**src/rtl/cnn_pkg.sv**
```systemverilog
// Types and helpers shared by the CNN layer blocks.
// Holds the handshake FSM state encoding and a word-size-generic ReLU.
package cnn_pkg;

  typedef enum logic {eIDLE, eSEND} state_e;

  // Widest word any layer may hand to relu(); narrower words are zero-extended in.
  localparam int unsigned MAX_WORD_SIZE = 64;
  localparam int unsigned SIGN_POS_W    = $clog2(MAX_WORD_SIZE);

  // Clamp a signed word of word_size bits to zero when negative; otherwise pass it.
  function automatic logic [MAX_WORD_SIZE-1:0] relu(
    input logic [MAX_WORD_SIZE-1:0] word,
    input int unsigned              word_size
  );
    logic [SIGN_POS_W-1:0] sign_pos;
    sign_pos = SIGN_POS_W'(word_size - 1);
    relu     = word;
    if (word[sign_pos]) begin
      relu = '0;
    end
  endfunction

endpackage

```
**src/rtl/conv_output_serializer.sv**
```systemverilog
// Buffers one conv-layer output vector and streams it word by word (word 0 first)
// over a valid/yumi handshake, optionally applying ReLU on the way out.
module conv_output_serializer
  import cnn_pkg::*;
#(
  parameter int NUM_WORDS  = 3,
  parameter int WORD_SIZE  = 16,
  parameter bit APPLY_RELU = 1'b1
) (
  input  logic                                 clk_i,
  input  logic                                 reset_i,
  input  logic                                 valid_i,
  output logic                                 yumi_o,
  input  logic [NUM_WORDS-1:0][WORD_SIZE-1:0] data_i,
  output logic                                 valid_o,
  input  logic                                 yumi_i,
  output logic [WORD_SIZE-1:0]                 data_o,
  output logic                                 first_o,
  output logic                                 last_o
);

  localparam int IDX_W = (NUM_WORDS > 1) ? $clog2(NUM_WORDS) : 1;
  localparam logic [IDX_W-1:0] LAST_IDX = IDX_W'(NUM_WORDS - 1);

  state_e                              state_q, state_d;
  logic [IDX_W-1:0]                    idx_q, idx_d;
  logic [NUM_WORDS-1:0][WORD_SIZE-1:0] buf_q, buf_d;

  logic                 at_last;
  logic                 accept;
  logic [WORD_SIZE-1:0] cur_word;
  logic [WORD_SIZE-1:0] out_word;

  assign at_last  = (idx_q == LAST_IDX);
  assign cur_word = buf_q[idx_q];

  always_comb begin
    state_d = state_q;
    idx_d   = idx_q;
    buf_d   = buf_q;
    accept  = 1'b0;
    valid_o = 1'b0;

    case (state_q)
      eIDLE: begin
        accept = valid_i && !reset_i;
        if (accept) begin
          buf_d   = data_i;
          idx_d   = '0;
          state_d = eSEND;
        end
      end
      eSEND: begin
        valid_o = 1'b1;
        if (yumi_i) begin
          if (!at_last) begin
            idx_d = idx_q + 1'b1;
          end else begin
            idx_d = '0;
            // Reload on the last word's handshake so the next vector follows with no bubble.
            if (valid_i && !reset_i) begin
              accept = 1'b1;
              buf_d  = data_i;
            end else begin
              state_d = eIDLE;
            end
          end
        end
      end
      default: state_d = eIDLE;
    endcase
  end

  assign yumi_o = accept;

  always_ff @(posedge clk_i or posedge reset_i) begin
    if (reset_i) begin
      state_q <= eIDLE;
      idx_q   <= '0;
      buf_q   <= '0;
    end else begin
      state_q <= state_d;
      idx_q   <= idx_d;
      buf_q   <= buf_d;
    end
  end

  if (APPLY_RELU) begin : g_relu
    assign out_word = WORD_SIZE'(relu(MAX_WORD_SIZE'(cur_word), 32'(WORD_SIZE)));
  end else begin : g_pass
    assign out_word = cur_word;
  end

  assign data_o  = valid_o ? out_word : '0;
  assign first_o = valid_o && (idx_q == '0);
  assign last_o  = valid_o && at_last;

endmodule

```
**config.mk**
```make
export PLATFORM = asap7
export DESIGN_NAME = conv_output_serializer
export DESIGN_NICKNAME = d
export VERILOG_FILES = /design/src/rtl/cnn_pkg.sv /design/src/rtl/conv_output_serializer.sv
export SDC_FILE = /design/constraint.sdc
export NUM_CORES = 1
export LEC_CHECK = 0
export BUFFER_PORTS_ARGS = -buffer_cell BUFx4_ASAP7_75t_R
export CAP_MARGIN = 20
export CELL_PAD_IN_SITES_DETAIL_PLACEMENT = 0
export CELL_PAD_IN_SITES_GLOBAL_PLACEMENT = 1
export CORE_UTILIZATION = 40
export CORNER = TC
export CTS_CLUSTER_SIZE = 8
export DETAILED_ROUTE_END_ITERATION = 10
export MAX_ROUTING_LAYER = M5
export PLACE_DENSITY = 0.83
export SKIP_CTS_REPAIR_TIMING = 1
export SYNTH_ARGS = -nofsm -noshare
export SYNTH_HDL_FRONTEND = slang
export SYNTH_SLANG_ARGS = --single-unit
```
**constraint.sdc**
```tcl
# times in ps, capacitances in fF
create_clock -name clk_i -period 325 [get_ports clk_i]
set_input_delay 16.25 -clock clk_i [delete_from_list [all_inputs] [get_ports clk_i]]
set_output_delay 16.25 -clock clk_i [all_outputs]
set_load 5 [all_outputs]
```
**asap7_excerpts/config.mk**
```make
# Some lines of asap7/config.mk
# The design's config.mk overrides what is set with ?=.
export DONT_USE_CELLS          = *x1p*_ASAP7* *xp*_ASAP7*
export DONT_USE_CELLS          += SDF* ICG*
export IO_PLACER_H             ?= M4
export IO_PLACER_V             ?= M5
export MIN_ROUTING_LAYER       ?= M2
export MIN_CLK_ROUTING_LAYER   ?= M4
export MAX_ROUTING_LAYER       ?= M7
```
**asap7_excerpts/tech.lef**
```lef
# Some lines of asap7/lef/asap7_tech_1x_201209.lef
LAYER M2
  TYPE ROUTING ;
  DIRECTION HORIZONTAL ;
  WIDTH 0.018 ;
  PITCH 0.045 0.036 ;
END M2
LAYER M3
  TYPE ROUTING ;
  DIRECTION VERTICAL ;
  PITCH 0.036 ;
  WIDTH 0.018 ;
END M3
LAYER M4
  TYPE ROUTING ;
  DIRECTION HORIZONTAL ;
  PITCH 0.048 ;
  WIDTH 0.024 ;
END M4
LAYER M5
  TYPE ROUTING ;
  DIRECTION VERTICAL ;
  PITCH 0.048 ;
  WIDTH 0.024 ;
END M5
LAYER M6
  TYPE ROUTING ;
  DIRECTION HORIZONTAL ;
  PITCH 0.064 ;
  WIDTH 0.032 ;
END M6
LAYER M7
  TYPE ROUTING ;
  DIRECTION VERTICAL ;
  PITCH 0.064 ;
  WIDTH 0.032 ;
  TYPE ROUTING ;
  DIRECTION VERTICAL ;
END M7
# Some lines of asap7/lef/asap7sc7p5t_28_R_1x_220121a.lef
SITE asap7sc7p5t
  CLASS CORE ;
  SIZE 0.054 BY 0.270 ;
END asap7sc7p5t
```
**asap7_excerpts/setRC.tcl**
```tcl
# Some lines of asap7/setRC.tcl
# Resistance in kohm and capacitance in fF, per um of wire. Final timing uses extracted values instead.
set_layer_rc -layer M2 -resistance 4.62311E-02 -capacitance 1.84542E-01
set_layer_rc -layer M3 -resistance 3.63251E-02 -capacitance 1.53955E-01
set_layer_rc -layer M4 -resistance 2.03083E-02 -capacitance 1.89434E-01
set_layer_rc -layer M5 -resistance 1.93005E-02 -capacitance 1.71593E-01
set_layer_rc -layer M6 -resistance 1.18619E-02 -capacitance 1.76146E-01
set_layer_rc -layer M7 -resistance 1.25311E-02 -capacitance 1.47030E-01
set_wire_rc -signal -resistance 3.23151E-02 -capacitance 1.73323E-01
set_wire_rc -clock -resistance 5.13971E-02 -capacitance 1.44549E-01
```
**asap7_excerpts/cells.lib**
```liberty
/* Excerpt of the cell library that the flow read, with its values unchanged. Cells: for some kinds
   of gate, the type with the most total area after synthesis (run 1). It also covers part of the
   worst setup path after synthesis (run 1). Delay tables are given for some arcs of that path, cut
   to the rows and columns near its slews and loads. Of an arc's conditions, only those that set its
   delay on the path are kept. All files have the units and conditions of the first. Other cells,
   attributes and tables are omitted. */
/* asap7/lib/NLDM/asap7sc7p5t_AO_RVT_TT_nldm_211120.lib.gz */
library (asap7sc7p5t_AO_RVT_TT_nldm_211120) {
  delay_model : table_lookup;
  capacitive_load_unit (1,ff);
  leakage_power_unit : "1pW";
  time_unit : "1ps";
  voltage_unit : "1V";
  input_threshold_pct_fall : 50;
  input_threshold_pct_rise : 50;
  nom_temperature : 25;
  nom_voltage : 0.7;
  output_threshold_pct_fall : 50;
  output_threshold_pct_rise : 50;
  slew_lower_threshold_pct_fall : 10;
  slew_lower_threshold_pct_rise : 10;
  slew_upper_threshold_pct_fall : 90;
  slew_upper_threshold_pct_rise : 90;
  operating_conditions (PVT_0P7V_25C) {
    process : 1;
    temperature : 25;
    voltage : 0.7;
  }
  lu_table_template (delay_template_7x7_x1) {
    variable_1 : input_net_transition;
    variable_2 : total_output_net_capacitance;
  }
  cell (AO31x2_ASAP7_75t_R) {
    area : 0.23328;
    leakage_power () {
      value : 216.797;
    }
    pin (Y) {
      direction : output;
      function : "(A1 * A2 * A3) + (B)";
      timing () {
        related_pin : "A3";
        timing_sense : positive_unate;
        timing_type : combinational;
        cell_rise (delay_template_7x7_x1) {
          index_1 ("160, 320");
          index_2 ("1.44, 2.88");
          values ( \
            "37.6976, 41.6909", \
            "45.8804, 50.2398" \
          );
        }
      }
    }
    pin (A1) {
      direction : input;
      capacitance : 1.10756;
    }
    pin (A2) {
      direction : input;
      capacitance : 1.03094;
    }
    pin (A3) {
      direction : input;
      capacitance : 1.02065;
    }
    pin (B) {
      direction : input;
      capacitance : 0.911775;
    }
  }
}
/* asap7/lib/NLDM/asap7sc7p5t_INVBUF_RVT_TT_nldm_220122.lib.gz */
library (asap7sc7p5t_INVBUF_RVT_TT_nldm_211120) {
  lu_table_template (delay_template_7x7_x1) {
    variable_1 : input_net_transition;
    variable_2 : total_output_net_capacitance;
  }
  cell (BUFx2_ASAP7_75t_R) {
    area : 0.0729;
    pin (Y) {
      direction : output;
      function : "A";
      timing () {
        related_pin : "A";
        timing_sense : positive_unate;
        timing_type : combinational;
        cell_rise (delay_template_7x7_x1) {
          index_1 ("10, 20");
          index_2 ("46.08, 92.16");
          values ( \
            "108.327, 199.436", \
            "111.526, 202.637" \
          );
        }
      }
    }
    pin (A) {
      direction : input;
      capacitance : 0.534279;
    }
  }
  cell (INVx3_ASAP7_75t_R) {
    area : 0.0729;
    pin (Y) {
      direction : output;
      function : "!A";
      timing () {
        related_pin : "A";
        timing_sense : negative_unate;
        timing_type : combinational;
        cell_rise (delay_template_7x7_x1) {
          index_1 ("10, 20");
          index_2 ("1.44, 2.88, 5.76");
          values ( \
            "7.34111, 9.49277, 13.3293", \
            "9.74644, 12.6132, 17.0909" \
          );
        }
      }
    }
    pin (A) {
      direction : input;
      capacitance : 1.76686;
    }
  }
}
/* asap7/lib/NLDM/asap7sc7p5t_OA_RVT_TT_nldm_211120.lib.gz */
library (asap7sc7p5t_OA_RVT_TT_nldm_211120) {
  lu_table_template (delay_template_7x7_x1) {
    variable_1 : input_net_transition;
    variable_2 : total_output_net_capacitance;
  }
  cell (OA22x2_ASAP7_75t_R) {
    area : 0.1458;
    leakage_power () {
      value : 190.833;
    }
    pin (Y) {
      direction : output;
      function : "(A1 * B1) + (A1 * B2) + (A2 * B1) + (A2 * B2)";
      timing () {
        related_pin : "B1";
        timing_sense : positive_unate;
        timing_type : combinational;
        when : "(A1 * !A2 * !B2)";
        cell_rise (delay_template_7x7_x1) {
          index_1 ("10, 20");
          index_2 ("1.44, 2.88, 5.76");
          values ( \
            "23.6487, 27.34, 33.7613", \
            "26.0565, 29.7391, 36.119" \
          );
        }
      }
    }
    pin (A1) {
      direction : input;
      capacitance : 0.547235;
    }
    pin (A2) {
      direction : input;
      capacitance : 0.585863;
    }
    pin (B1) {
      direction : input;
      capacitance : 0.500152;
    }
    pin (B2) {
      direction : input;
      capacitance : 0.554659;
    }
  }
}
/* asap7/lib/NLDM/asap7sc7p5t_SEQ_RVT_TT_nldm_220123.lib */
library (asap7sc7p5t_SEQ_RVT_TT_nldm_220123) {
  cell (DFFASRHQNx1_ASAP7_75t_R) {
    area : 0.37908;
    leakage_power () {
      value : 288.555;
    }
    pin (QN) {
      direction : output;
      function : "IQN";
    }
    pin (CLK) {
      direction : input;
      capacitance : 0.462899;
    }
    pin (D) {
      direction : input;
      capacitance : 0.561679;
    }
    pin (RESETN) {
      direction : input;
      capacitance : 0.73979;
    }
    pin (SETN) {
      direction : input;
      capacitance : 1.07945;
    }
    ff (IQN,IQNN) {
      clear : "!SETN";
      clocked_on : "CLK";
      next_state : "!D";
      preset : "!RESETN";
    }
  }
}
```
# Use of the excerpt's cells after synthesis (run 1)
# synth_cells_by_type
cell,n,area_um2
DFFASRHQNx1,51,19.333
AO31x2,48,11.197
OA22x2,48,6.998
BUFx2,38,2.770
INVx3,2,0.146
other types (17),193,16.519
total,380,56.964

# Cell delays on the worst setup path before layout (run 1)
# No wires, ideal clock.
# synth_path_start
path_kind,in2reg
port_arrival_ps,16.2
# synth_arcs
cell,arc,edge_in_out,input_slew_ps,fanout,output_load_fF,cell_delay_ps
BUFx6f,A->Y,fall->fall,0.0,7,4.95,15.6
INVx3,A->Y,fall->rise,10.3,6,3.62,10.6
BUFx2,A->Y,rise->rise,13.3,60,46.46,110.1
AO31x2,A3->Y,rise->rise,206.6,1,0.50,37.4
OA22x2,B1->Y,rise->rise,11.1,1,0.56,21.7
# synth_path_end
arrival_time_ps,211.7
required_ps,306.2
setup_slack_ps,94.5

==> impl_metrics.toml, run 1 <==
[outcome]
outcome = "finished clean"

[timing]
final_min_period_over_clock_period_pct = 98.1
clock_skew_ps = 4.59
clock.fmax_ghz = 3.14
hold_slack_ps = 8.00
setup_ws_ps = 6.09
number_of_hold_violations_in_the_final_report = 0
setup_viol = 0
maxSlewViolCount = 0
minimum_clock_period_ps = 319
worstMarginPinSlew_ps = 202
setup_tns_ps = 0
worst_slew_margin_rel_pct = 36.8

[die]
top_level_ports = 72
die_h_um = 13.9
coreArea_um2 = 138
die_area_um2 = 194
floorplan_die_width_um = 13.9
start_util_pct = 41.3
floorplan.rows = 43

[clock_tree]
htreeDepth = 2
tritoncts = "built"
worst_skew_late_latency_ps = 58
clock_path_buffers = 2
cts-buffers-inserted = 5
path_clk_slew_ps = 28
clock_root_buffer_master = "BUFx4_ASAP7_75t_R"
clock-sinks = 51

[logic_synthesis]
synth_area_leader_cell = "DFFASRHQNx1_ASAP7_75t_R"
post_synth.cell_area_avg_um2 = 0.150
post_synth_main_area_contributors = "DFFASRHQNx1_ASAP7_75t_R 34%, AO31x2_ASAP7_75t_R 20%, OA22x2_ASAP7_75t_R 12%, OR3x1_ASAP7_75t_R 7.4%, OA211x2_ASAP7_75t_R 6.6%"
synth_top_cell_area_share_pct = 33.9
seq_area_frac_synth_pct = 33.9
netlist_area_um2 = 57.0
yosys_register_bits = 51
yosys_warnings = 1
synthCells = 380
synth_cell_type_count = 22

[grt]
via_count_of_the_first_global_routing_pass = 3771
grt_pass1_wl_um = 1950
gr-total-overflow = 0
groute.usage.overall_pct = 10.1
grt_max_degree = 101

[placed_design]
worst_slack_at_placement_ps = 47.6
gp_congestion = 0.612
placement.io_buffers = 70
dp_hpwl_um = 854

[critical_path]
cp_top_family = "flip-flops"
critical_path.endpoint = "data_o[10]"
worstPathCellList = "BUFx3, AND2x2, AO211x2, OA211x2, BUFx4"
critical_path.n_buffers_inverters = 2
timing.critical_path.arrival_ps = 303
critPathLaunchType = "register"
r2r-end = "buf_q[45]"
endpoint_kind = "output pin"
cp_num_cells = 5
critical_path_required_ps = 309
rr_worst_depth = 7
reg2reg_slack_ps = 41
critPathSlowestCell = "DFFASRHQNx1_ASAP7_75t_R"
rr_startpoint = "idx_q[0]"
critPathMaxFanout = 7
startpoint = "idx_q[1]"
slowest_delay_ps = 84
worst-setup-path-type = "register to output pin"

[route]
ant_nets = 0
via_per_inst = 7.18
drc = 0
firstDrtPassIters = 4
vias = 4076
drt_wl_total_um = 1270
dr.first_iter.drc_count = 155
route.detailed.wl_per_inst_um = 2.24

[run]
max_cap_viol_count = 0

[power_and_ir_drop]
cellPowerDensity_mw_per_mm2 = 21300
total_leakage_power_uw = 0.0452
vdd.ir_drop.worst_mv = 7.03

[finish]
seqCellArea_um2 = 19.3
drive_gt1_share_pct = 50.2
layout-area-overhead-vs-synth_pct = 19.6
multi_input_comb_area_um2 = 31.1
fill_cells = 705
antenna-diode-count = 0
finalNetCount = 535

[hold_path]
hp-class = "input pin to register"
## worst min-delay path, cell delays in order
cell                delay (ps)
BUFx4_ASAP7_75t_R           19
OR3x1_ASAP7_75t_R           13
OA22x2_ASAP7_75t_R          16
## routing by layer
layer / part of all wire [%] / wire [um] / track usage (%)
M5: 2.4 / 31 / 1.56
M3: 49 / 619 / 15.3
M6: 0 / 0 / -
M4: 6.7 / 85 / 1.48
M7: 0 / 0 / -
M2: 42 / 536 / 19.3
## Yosys cell counts, drive strengths merged
cell	number
DFFASRHQN	51
AO211	1
TIEHI	1
TIELO	1
AO21	5
OA22	48
INV	54
OA211	32
AO31	48
NOR3	1
OA31	2
AND3	18
NOR2	1
BUF	51
OR3	48
NAND2	15
AND2	2
AND5	1
## through the flow
stage / utilization, % / power [uW] / instances / instance area (um^2)
finish: 49.4 / 1450 / 568 / 68.1
global route: 49.4 / 1500 / 568 / 68.1
CTS: 48.3 / 1400 / 554 / 66.6
detailed placement: 47.9 / 1320 / 548 / 66.0
global placement: 47.9 / 1310 / 548 / 66.0
floorplan: - / 1140 / 430 / 59.2
## power by group
group | leakage (uW) | switching, uW | total (uW) | internal [uW]
Sequential | 0.00950 | 51.6 | 383 | 331
Combinational | 0.0350 | 475 | 981 | 506
Clock | 0.000665 | 54.9 | 86.2 | 31.3
## logic make-up (layout without fill, tap and decap cells)
family	Yosys count	in the layout	synth area share (%)
AND/OR/NAND/NOR	86	86	13.7
flip-flops	51	51	33.9
AO/OA/AOI/OAI	136	137	40.4
buffers and inverters	105	156	11.8
other	2	52	0.154
## worst min-delay path by stage
stage / end / slack (ps) / depth (start not counted) / start
2_1_floorplan: idx_q[1] / 46 / 3 / yumi_i
3_3_place_gp: buf_q[2] / 69 / 3 / data_i[2]
3_5_place_dp: buf_q[9] / 69 / 3 / data_i[9]
4_1_cts: buf_q[1] / 8 / 3 / data_i[1]
5_1_grt: buf_q[42] / 6 / 3 / data_i[42]
6_report: buf_q[43] / 8 / 3 / data_i[43]
## layout make-up
type	count	share of cell area (%)
tie cells	52	3.34
clock buffers	6	0.856
repair buffers	96	14.5
inverters	54	3.62
multi-input cells	223	45.6
well taps	86	3.68
flip-flops and latches	51	28.4
## flip-flops by register name (all words and copies together) (netlist names)
signal and flops:
buf_q 48, idx_q 2, state_q 1
## layout by cell type, fill, tap and decap left out
cell type                netlist  routed
OA22x2_ASAP7_75t_R            48      48
BUFx6f_ASAP7_75t_R             6       6
NOR2x1_ASAP7_75t_R             1       1
BUFx2_ASAP7_75t_R             38       1
TIELOx1_ASAP7_75t_R            1       1
INVx2_ASAP7_75t_R              2       3
OA31x2_ASAP7_75t_R             2       2
INVx1_ASAP7_75t_R             50      49
AO21x1_ASAP7_75t_R             5       5
OA211x2_ASAP7_75t_R           32      32
AND2x2_ASAP7_75t_R             2       2
AND3x1_ASAP7_75t_R            18      18
DFFASRHQNx1_ASAP7_75t_R       51      51
NOR3x1_ASAP7_75t_R             1       1
OR3x1_ASAP7_75t_R             48      48
AO211x2_ASAP7_75t_R            1       2
AND5x2_ASAP7_75t_R             1       1
INVx3_ASAP7_75t_R              2       2
TIEHIx1_ASAP7_75t_R            1      51
NAND2x1_ASAP7_75t_R           15      15
BUFx10_ASAP7_75t_R             0       1
BUFx4_ASAP7_75t_R              0      77
AO31x2_ASAP7_75t_R            48      48
BUFx3_ASAP7_75t_R              7      17
Power figures use the tool's default switching activity.
==> run 2, diff against run 1 <==
Settings changed: CORE_UTILIZATION 40 to 45, PLACE_DENSITY 0.83 to 0.9, SETUP_SLACK_MARGIN set to 15.0.
==> impl_metrics.toml, run 2 (synthesis gave the netlist of run 1 again) <==
[clock_tree]
path_clk_slew_ps = 32
worst_skew_late_latency_ps = 61
clock_root_buffer_master = "BUFx4_ASAP7_75t_R"
cts-buffers-inserted = 5
clock_path_buffers = 2
htreeDepth = 2
tritoncts = "built"
clock-sinks = 51

[die]
top_level_ports = 72
start_util_pct = 46.0
die_h_um = 13.3
die_area_um2 = 176
coreArea_um2 = 124
floorplan.rows = 41
floorplan_die_width_um = 13.3

[timing]
worstMarginPinSlew_ps = 221
number_of_hold_violations_in_the_final_report = 0
setup_viol = 0
final_min_period_over_clock_period_pct = 97.8
minimum_clock_period_ps = 318
maxSlewViolCount = 0
clock.fmax_ghz = 3.15
worst_slew_margin_rel_pct = 31.1
clock_skew_ps = 5.29
rsz_0062_raised_after_global_routing = "yes"

[critical_path]
slowest_delay_ps = 81
critical_path_required_ps = 309
cp_top_family = "buffers and inverters"
critical_path.n_buffers_inverters = 3
startpoint = "idx_q[1]"
timing.critical_path.arrival_ps = 302
critPathMaxFanout = 8
endpoint_kind = "output pin"
worstPathCellList = "INVx2, BUFx6f, OA31x2, OA211x2, BUFx4"
critPathLaunchType = "register"
worst-setup-path-type = "register to output pin"
rr_startpoint = "idx_q[1]"
critPathSlowestCell = "DFFASRHQNx1_ASAP7_75t_R"

[placed_design]
dp_hpwl_um = 848
dpl.cell_count = 545
placement.io_buffers = 70
gp_congestion = 0.613

[finish]
drive_gt1_share_pct = 51.1
largest_registers = "buf_q: 48 flops, idx_q: 2 flops, state_q: 1 flops"
finalCoreUtilization_pct = 56.5
most_frequent_standard_cell_in_the_layout_excluding_fill_and_tap_cells = "BUFx4_ASAP7_75t_R"
finalNetCount = 542
final-instance-count-excl-fill = 573
largest_register_ffs = 48
antenna-diode-count = 0
largest-register = "buf_q"
layout-area-overhead-vs-synth_pct = 22.7
layout_common_cells = "65 x BUFx4_ASAP7_75t_R, 51 x DFFASRHQNx1_ASAP7_75t_R, 51 x TIEHIx1_ASAP7_75t_R, 49 x INVx1_ASAP7_75t_R"

[grt]
gr-total-overflow = 0
groute.usage.overall_pct = 11.0
via_count_of_the_first_global_routing_pass = 3813
grt_pass1_wl_um = 1930
grt_max_degree = 101
busiest_layer = "M2"
groute.layer.m4.usage_pct = 2.45
grt.m3_usage_pct = 16.4
grt.m2_usage_pct = 20.4

[hold_path]
hp-class = "input pin to register"
timing.hold.worst.start = "data_i[4]"

[route]
vias = 4199
firstDrtPassIters = 4
drt_wl_total_um = 1320
via_per_inst = 7.33
dr.first_iter.drc_count = 176
route.detailed.wl_per_inst_um = 2.31
drc = 0
ant_nets = 0

[power_and_ir_drop]
cellPowerDensity_mw_per_mm2 = 22200
vdd.ir_drop.worst_mv = 16.0
total_leakage_power_uw = 0.0480

[outcome]
outcome = "finished clean"

[run]
max_cap_viol_count = 0
[run 2: changes by cell type in the layout (fill, tap and decap cells not counted), moves of 2 or more]
cell	before	now
BUFx3_ASAP7_75t_R	17	21
OA31x2_ASAP7_75t_R	2	4
BUFx4f_ASAP7_75t_R	0	3
BUFx6f_ASAP7_75t_R	6	15
BUFx4_ASAP7_75t_R	77	65
[run 2: path summary, 6_finish.rpt]
kind,slack [ps],cells after the start,to
setup / recovery,7,5,data_o[10]
hold / removal,5,3,buf_q[4]
setup reg to reg,37,5,buf_q[22]
hold reg to reg,85,3,buf_q[40]
max in group asynchronous,250,3,buf_q[38]
min in group asynchronous,6,3,buf_q[31]
[run 2: per-layer routing]
layer / vias to the layer above / routed length (um)
M5: 0 / 31
M1: 1546 / -
M7: - / 0
M3: 305 / 653
M2: 2308 / 503
M6: 0 / 0
M4: 40 / 135
[run 2: report_power, final]
part | switching [uW] | internal (uW)
Sequential | 51.4 | 331
Combinational | 501 | 556
Clock | 64.7 | 44.3
[run 2: worst min-delay path: cells and delay by family]
family / cells / cell delay, ps
AND/OR/NAND/NOR: 1 / 25
buffers and inverters: 1 / 21
AO/OA/AOI/OAI: 1 / 23
[run 2: final cells by class]
| cell class | count | area [um^2] |
|---|---|---|
| fill | 650 | 53.9 |
| multi-input combinational | 225 | 31.6 |
| sequential | 51 | 19.3 |
| timing repair buffer | 101 | 11.0 |
| inverter | 54 | 2.46 |
| tap | 82 | 2.39 |
| tie | 52 | 2.27 |
| clock buffer | 6 | 0.714 |
| clock inverter | 2 | 0.175 |
[run 2: per-stage QoR]
| stage | hold slack [ps] | worst slack, ps | power [uW] | setup TNS [ps] | cell area (um^2) |
|---|---|---|---|---|---|
| after detailed placement | 68.7 | 33.2 | 1310 | 0 | 65.8 |
| after global placement | 68.5 | 38.5 | 1300 | 0 | 65.8 |
| final | 4.63 | 7.18 | 1550 | 0 | 69.9 |
| after global routing | 3.13 | -2.07 | 1590 | -3.58 | 69.9 |
| after floorplan | 45.9 | 94.5 | 1140 | 0 | 59.2 |
| after CTS | 5.19 | -22.5 | 1420 | -277 | 66.7 |
==> run 3, diff against run 2 <==
Settings changed: CORE_ASPECT_RATIO set to 0.9.
==> impl_metrics.toml, run 3 (synthesis gave the netlist of run 1 again) <==
[finish]
finalCoreUtilization_pct = 54.8
final-instance-count-excl-fill = 561
most_frequent_standard_cell_in_the_layout_excluding_fill_and_tap_cells = "BUFx4_ASAP7_75t_R"
seqCellArea_um2 = 19.3
layout_common_cells = "68 x BUFx4_ASAP7_75t_R, 51 x DFFASRHQNx1_ASAP7_75t_R, 51 x TIEHIx1_ASAP7_75t_R, 49 x INVx1_ASAP7_75t_R"
drive_gt1_share_pct = 50.3
fill_cells = 605
finalNetCount = 534
largest-register = "buf_q"
largest_registers = "buf_q: 48 flops, idx_q: 2 flops, state_q: 1 flops"
largest_register_ffs = 48
multi_input_comb_area_um2 = 31.1
antenna-diode-count = 0
layout-area-overhead-vs-synth_pct = 19.8

[power_and_ir_drop]
power_report.internal_total_uw = 885
vdd.ir_drop.worst_mv = 6.89
p_comb_share_pct = 66.2
p_seq_share_pct = 26.1
power.switching_fraction_pct = 40.3
total_leakage_power_uw = 0.0456
cellPowerDensity_mw_per_mm2 = 21700
power.share.clock_pct = 7.7
power.switching_uw = 598

[clock_tree]
clock_path_buffers = 2
cts-buffers-inserted = 5
path_clk_slew_ps = 29
tritoncts = "built"
htreeDepth = 2
clock-sinks = 51
worst_skew_late_latency_ps = 58
clock_root_buffer_master = "BUFx4_ASAP7_75t_R"

[die]
floorplan_die_width_um = 13.9
start_util_pct = 45.7
coreArea_um2 = 125
die_h_um = 12.7
die_area_um2 = 176
floorplan.rows = 39
top_level_ports = 72

[placed_design]
gp_congestion = 0.599
dpl.cell_count = 541
placement.io_buffers = 70
dp_hpwl_um = 885

[route]
drt-m2-wl_um = 522
via_per_inst = 7.33
m4_wirelength_um = 139
wl_m3_um = 639
firstDrtPassIters = 6
drc = 0
drt_wl_total_um = 1330
route.detailed.wl_per_inst_um = 2.37
ant_nets = 0
dr.first_iter.drc_count = 165
vias = 4111

[timing]
clock.fmax_ghz = 3.20
setup_viol = 0
final_min_period_over_clock_period_pct = 96.2
worst_slew_margin_rel_pct = 2.88
rsz_0062_raised_after_global_routing = "yes"
number_of_hold_violations_in_the_final_report = 9
minimum_clock_period_ps = 313
maxSlewViolCount = 0
clock_skew_ps = 2.99
hold_slack_ps = -11.1
worstMarginPinSlew_ps = 311

[critical_path]
endpoint_kind = "output pin"
cp_top_family = "compound AO/OA/AOI/OAI gates"
critPathMaxFanout = 15
critical_path.n_buffers_inverters = 3
slowest_delay_ps = 67
timing.critical_path.arrival_ps = 296
worstPathCellList = "BUFx6f, BUFx3, OA31x2, OA211x2, BUFx4"
critical_path_required_ps = 309
worst-setup-path-type = "register to output pin"
critPathLaunchType = "register"
critPathSlowestCell = "DFFASRHQNx1_ASAP7_75t_R"

[run]
max_cap_viol_count = 0

[grt]
grt_max_degree = 101
gr-total-overflow = 0
grt_pass1_wl_um = 1990
groute.usage.overall_pct = 11.5
via_count_of_the_first_global_routing_pass = 3825

[outcome]
violations = "negative hold slack"
outcome = "finished, violations left"

[hold_path]
hp-class = "input pin to asynchronous set/reset pin"
-- run 3: cell count changes in the layout (fill, tap and decap cells not counted), moves of 2 or more --
cell / delta
BUFx3_ASAP7_75t_R: -4
BUFx4_ASAP7_75t_R: +3
BUFx4f_ASAP7_75t_R: +5
BUFx6f_ASAP7_75t_R: -10
OA31x2_ASAP7_75t_R: -2
-- run 3: final timing paths --
| path | cells past startpoint | slack (ps) | startpoint | endpoint |
|---|---|---|---|---|
| max in group asynchronous | 3 | 228 | reset_i | buf_q[47] |
| min reg2reg | 3 | 86 | buf_q[41] | buf_q[41] |
| max reg2reg | 5 | 53 | idx_q[1] | buf_q[1] |
| min in group clk_i | 3 | 6 | data_i[20] | buf_q[20] |
| min | 3 | -11 | reset_i | buf_q[7] |
| max | 5 | 12 | idx_q[0] | data_o[1] |
-- run 3: through the flow --
| step | TNS [ps] | area (um^2) | total power [uW] | hold slack [ps] | setup WS, ps |
|---|---|---|---|---|---|
| 3_5_place_dp | 0 | 65.8 | 1310 | 68.6 | 62.2 |
| 2_1_floorplan | 0 | 59.2 | 1140 | 45.9 | 94.5 |
| 6_report | 0 | 68.2 | 1480 | -11.1 | 12.3 |
| 4_1_cts | -49.3 | 66.7 | 1420 | 6.51 | -5.39 |
| 5_1_grt | 0 | 68.2 | 1520 | 5.31 | 8.14 |
| 3_3_place_gp | 0 | 65.8 | 1300 | 68.6 | 66.1 |
-- run 3: tightest hold or removal path, cell delays in order --
cell                delay (ps)
BUFx4_ASAP7_75t_R           23
INVx3_ASAP7_75t_R            9
BUFx6f_ASAP7_75t_R          43
-- run 3: area by class of cell --
cell class | count | share of cell area, %
tie cells | 52 | 3.33
multi-input cells | 223 | 45.5
repair buffers | 95 | 14.4
clock buffers | 7 | 1.30
flip-flops and latches | 51 | 28.3
inverters | 54 | 3.61
well taps | 78 | 3.33
clock inverters | 1 | 0.107
-- run 3: metal layers --
metal	up-vias	part of all wire, %	GRT usage [%]
M4	38	10	3.19
M5	0	2.3	1.83
M2	2271	39	21.1
M1	1524	-	-
M6	0	0	-
M3	278	48	17.0
M7	-	0	-
-- run 3: power by group through the flow --
| stage | clock, uW | combinational (uW) | sequential (uW) |
|---|---|---|---|
| floorplan | 0 | 770 | 374 |
| global placement | 0 | 911 | 391 |
| detailed placement | 0 | 920 | 393 |
| CTS | 114 | 923 | 386 |
| global route | 119 | 1010 | 390 |
| finish | 114 | 982 | 387 |
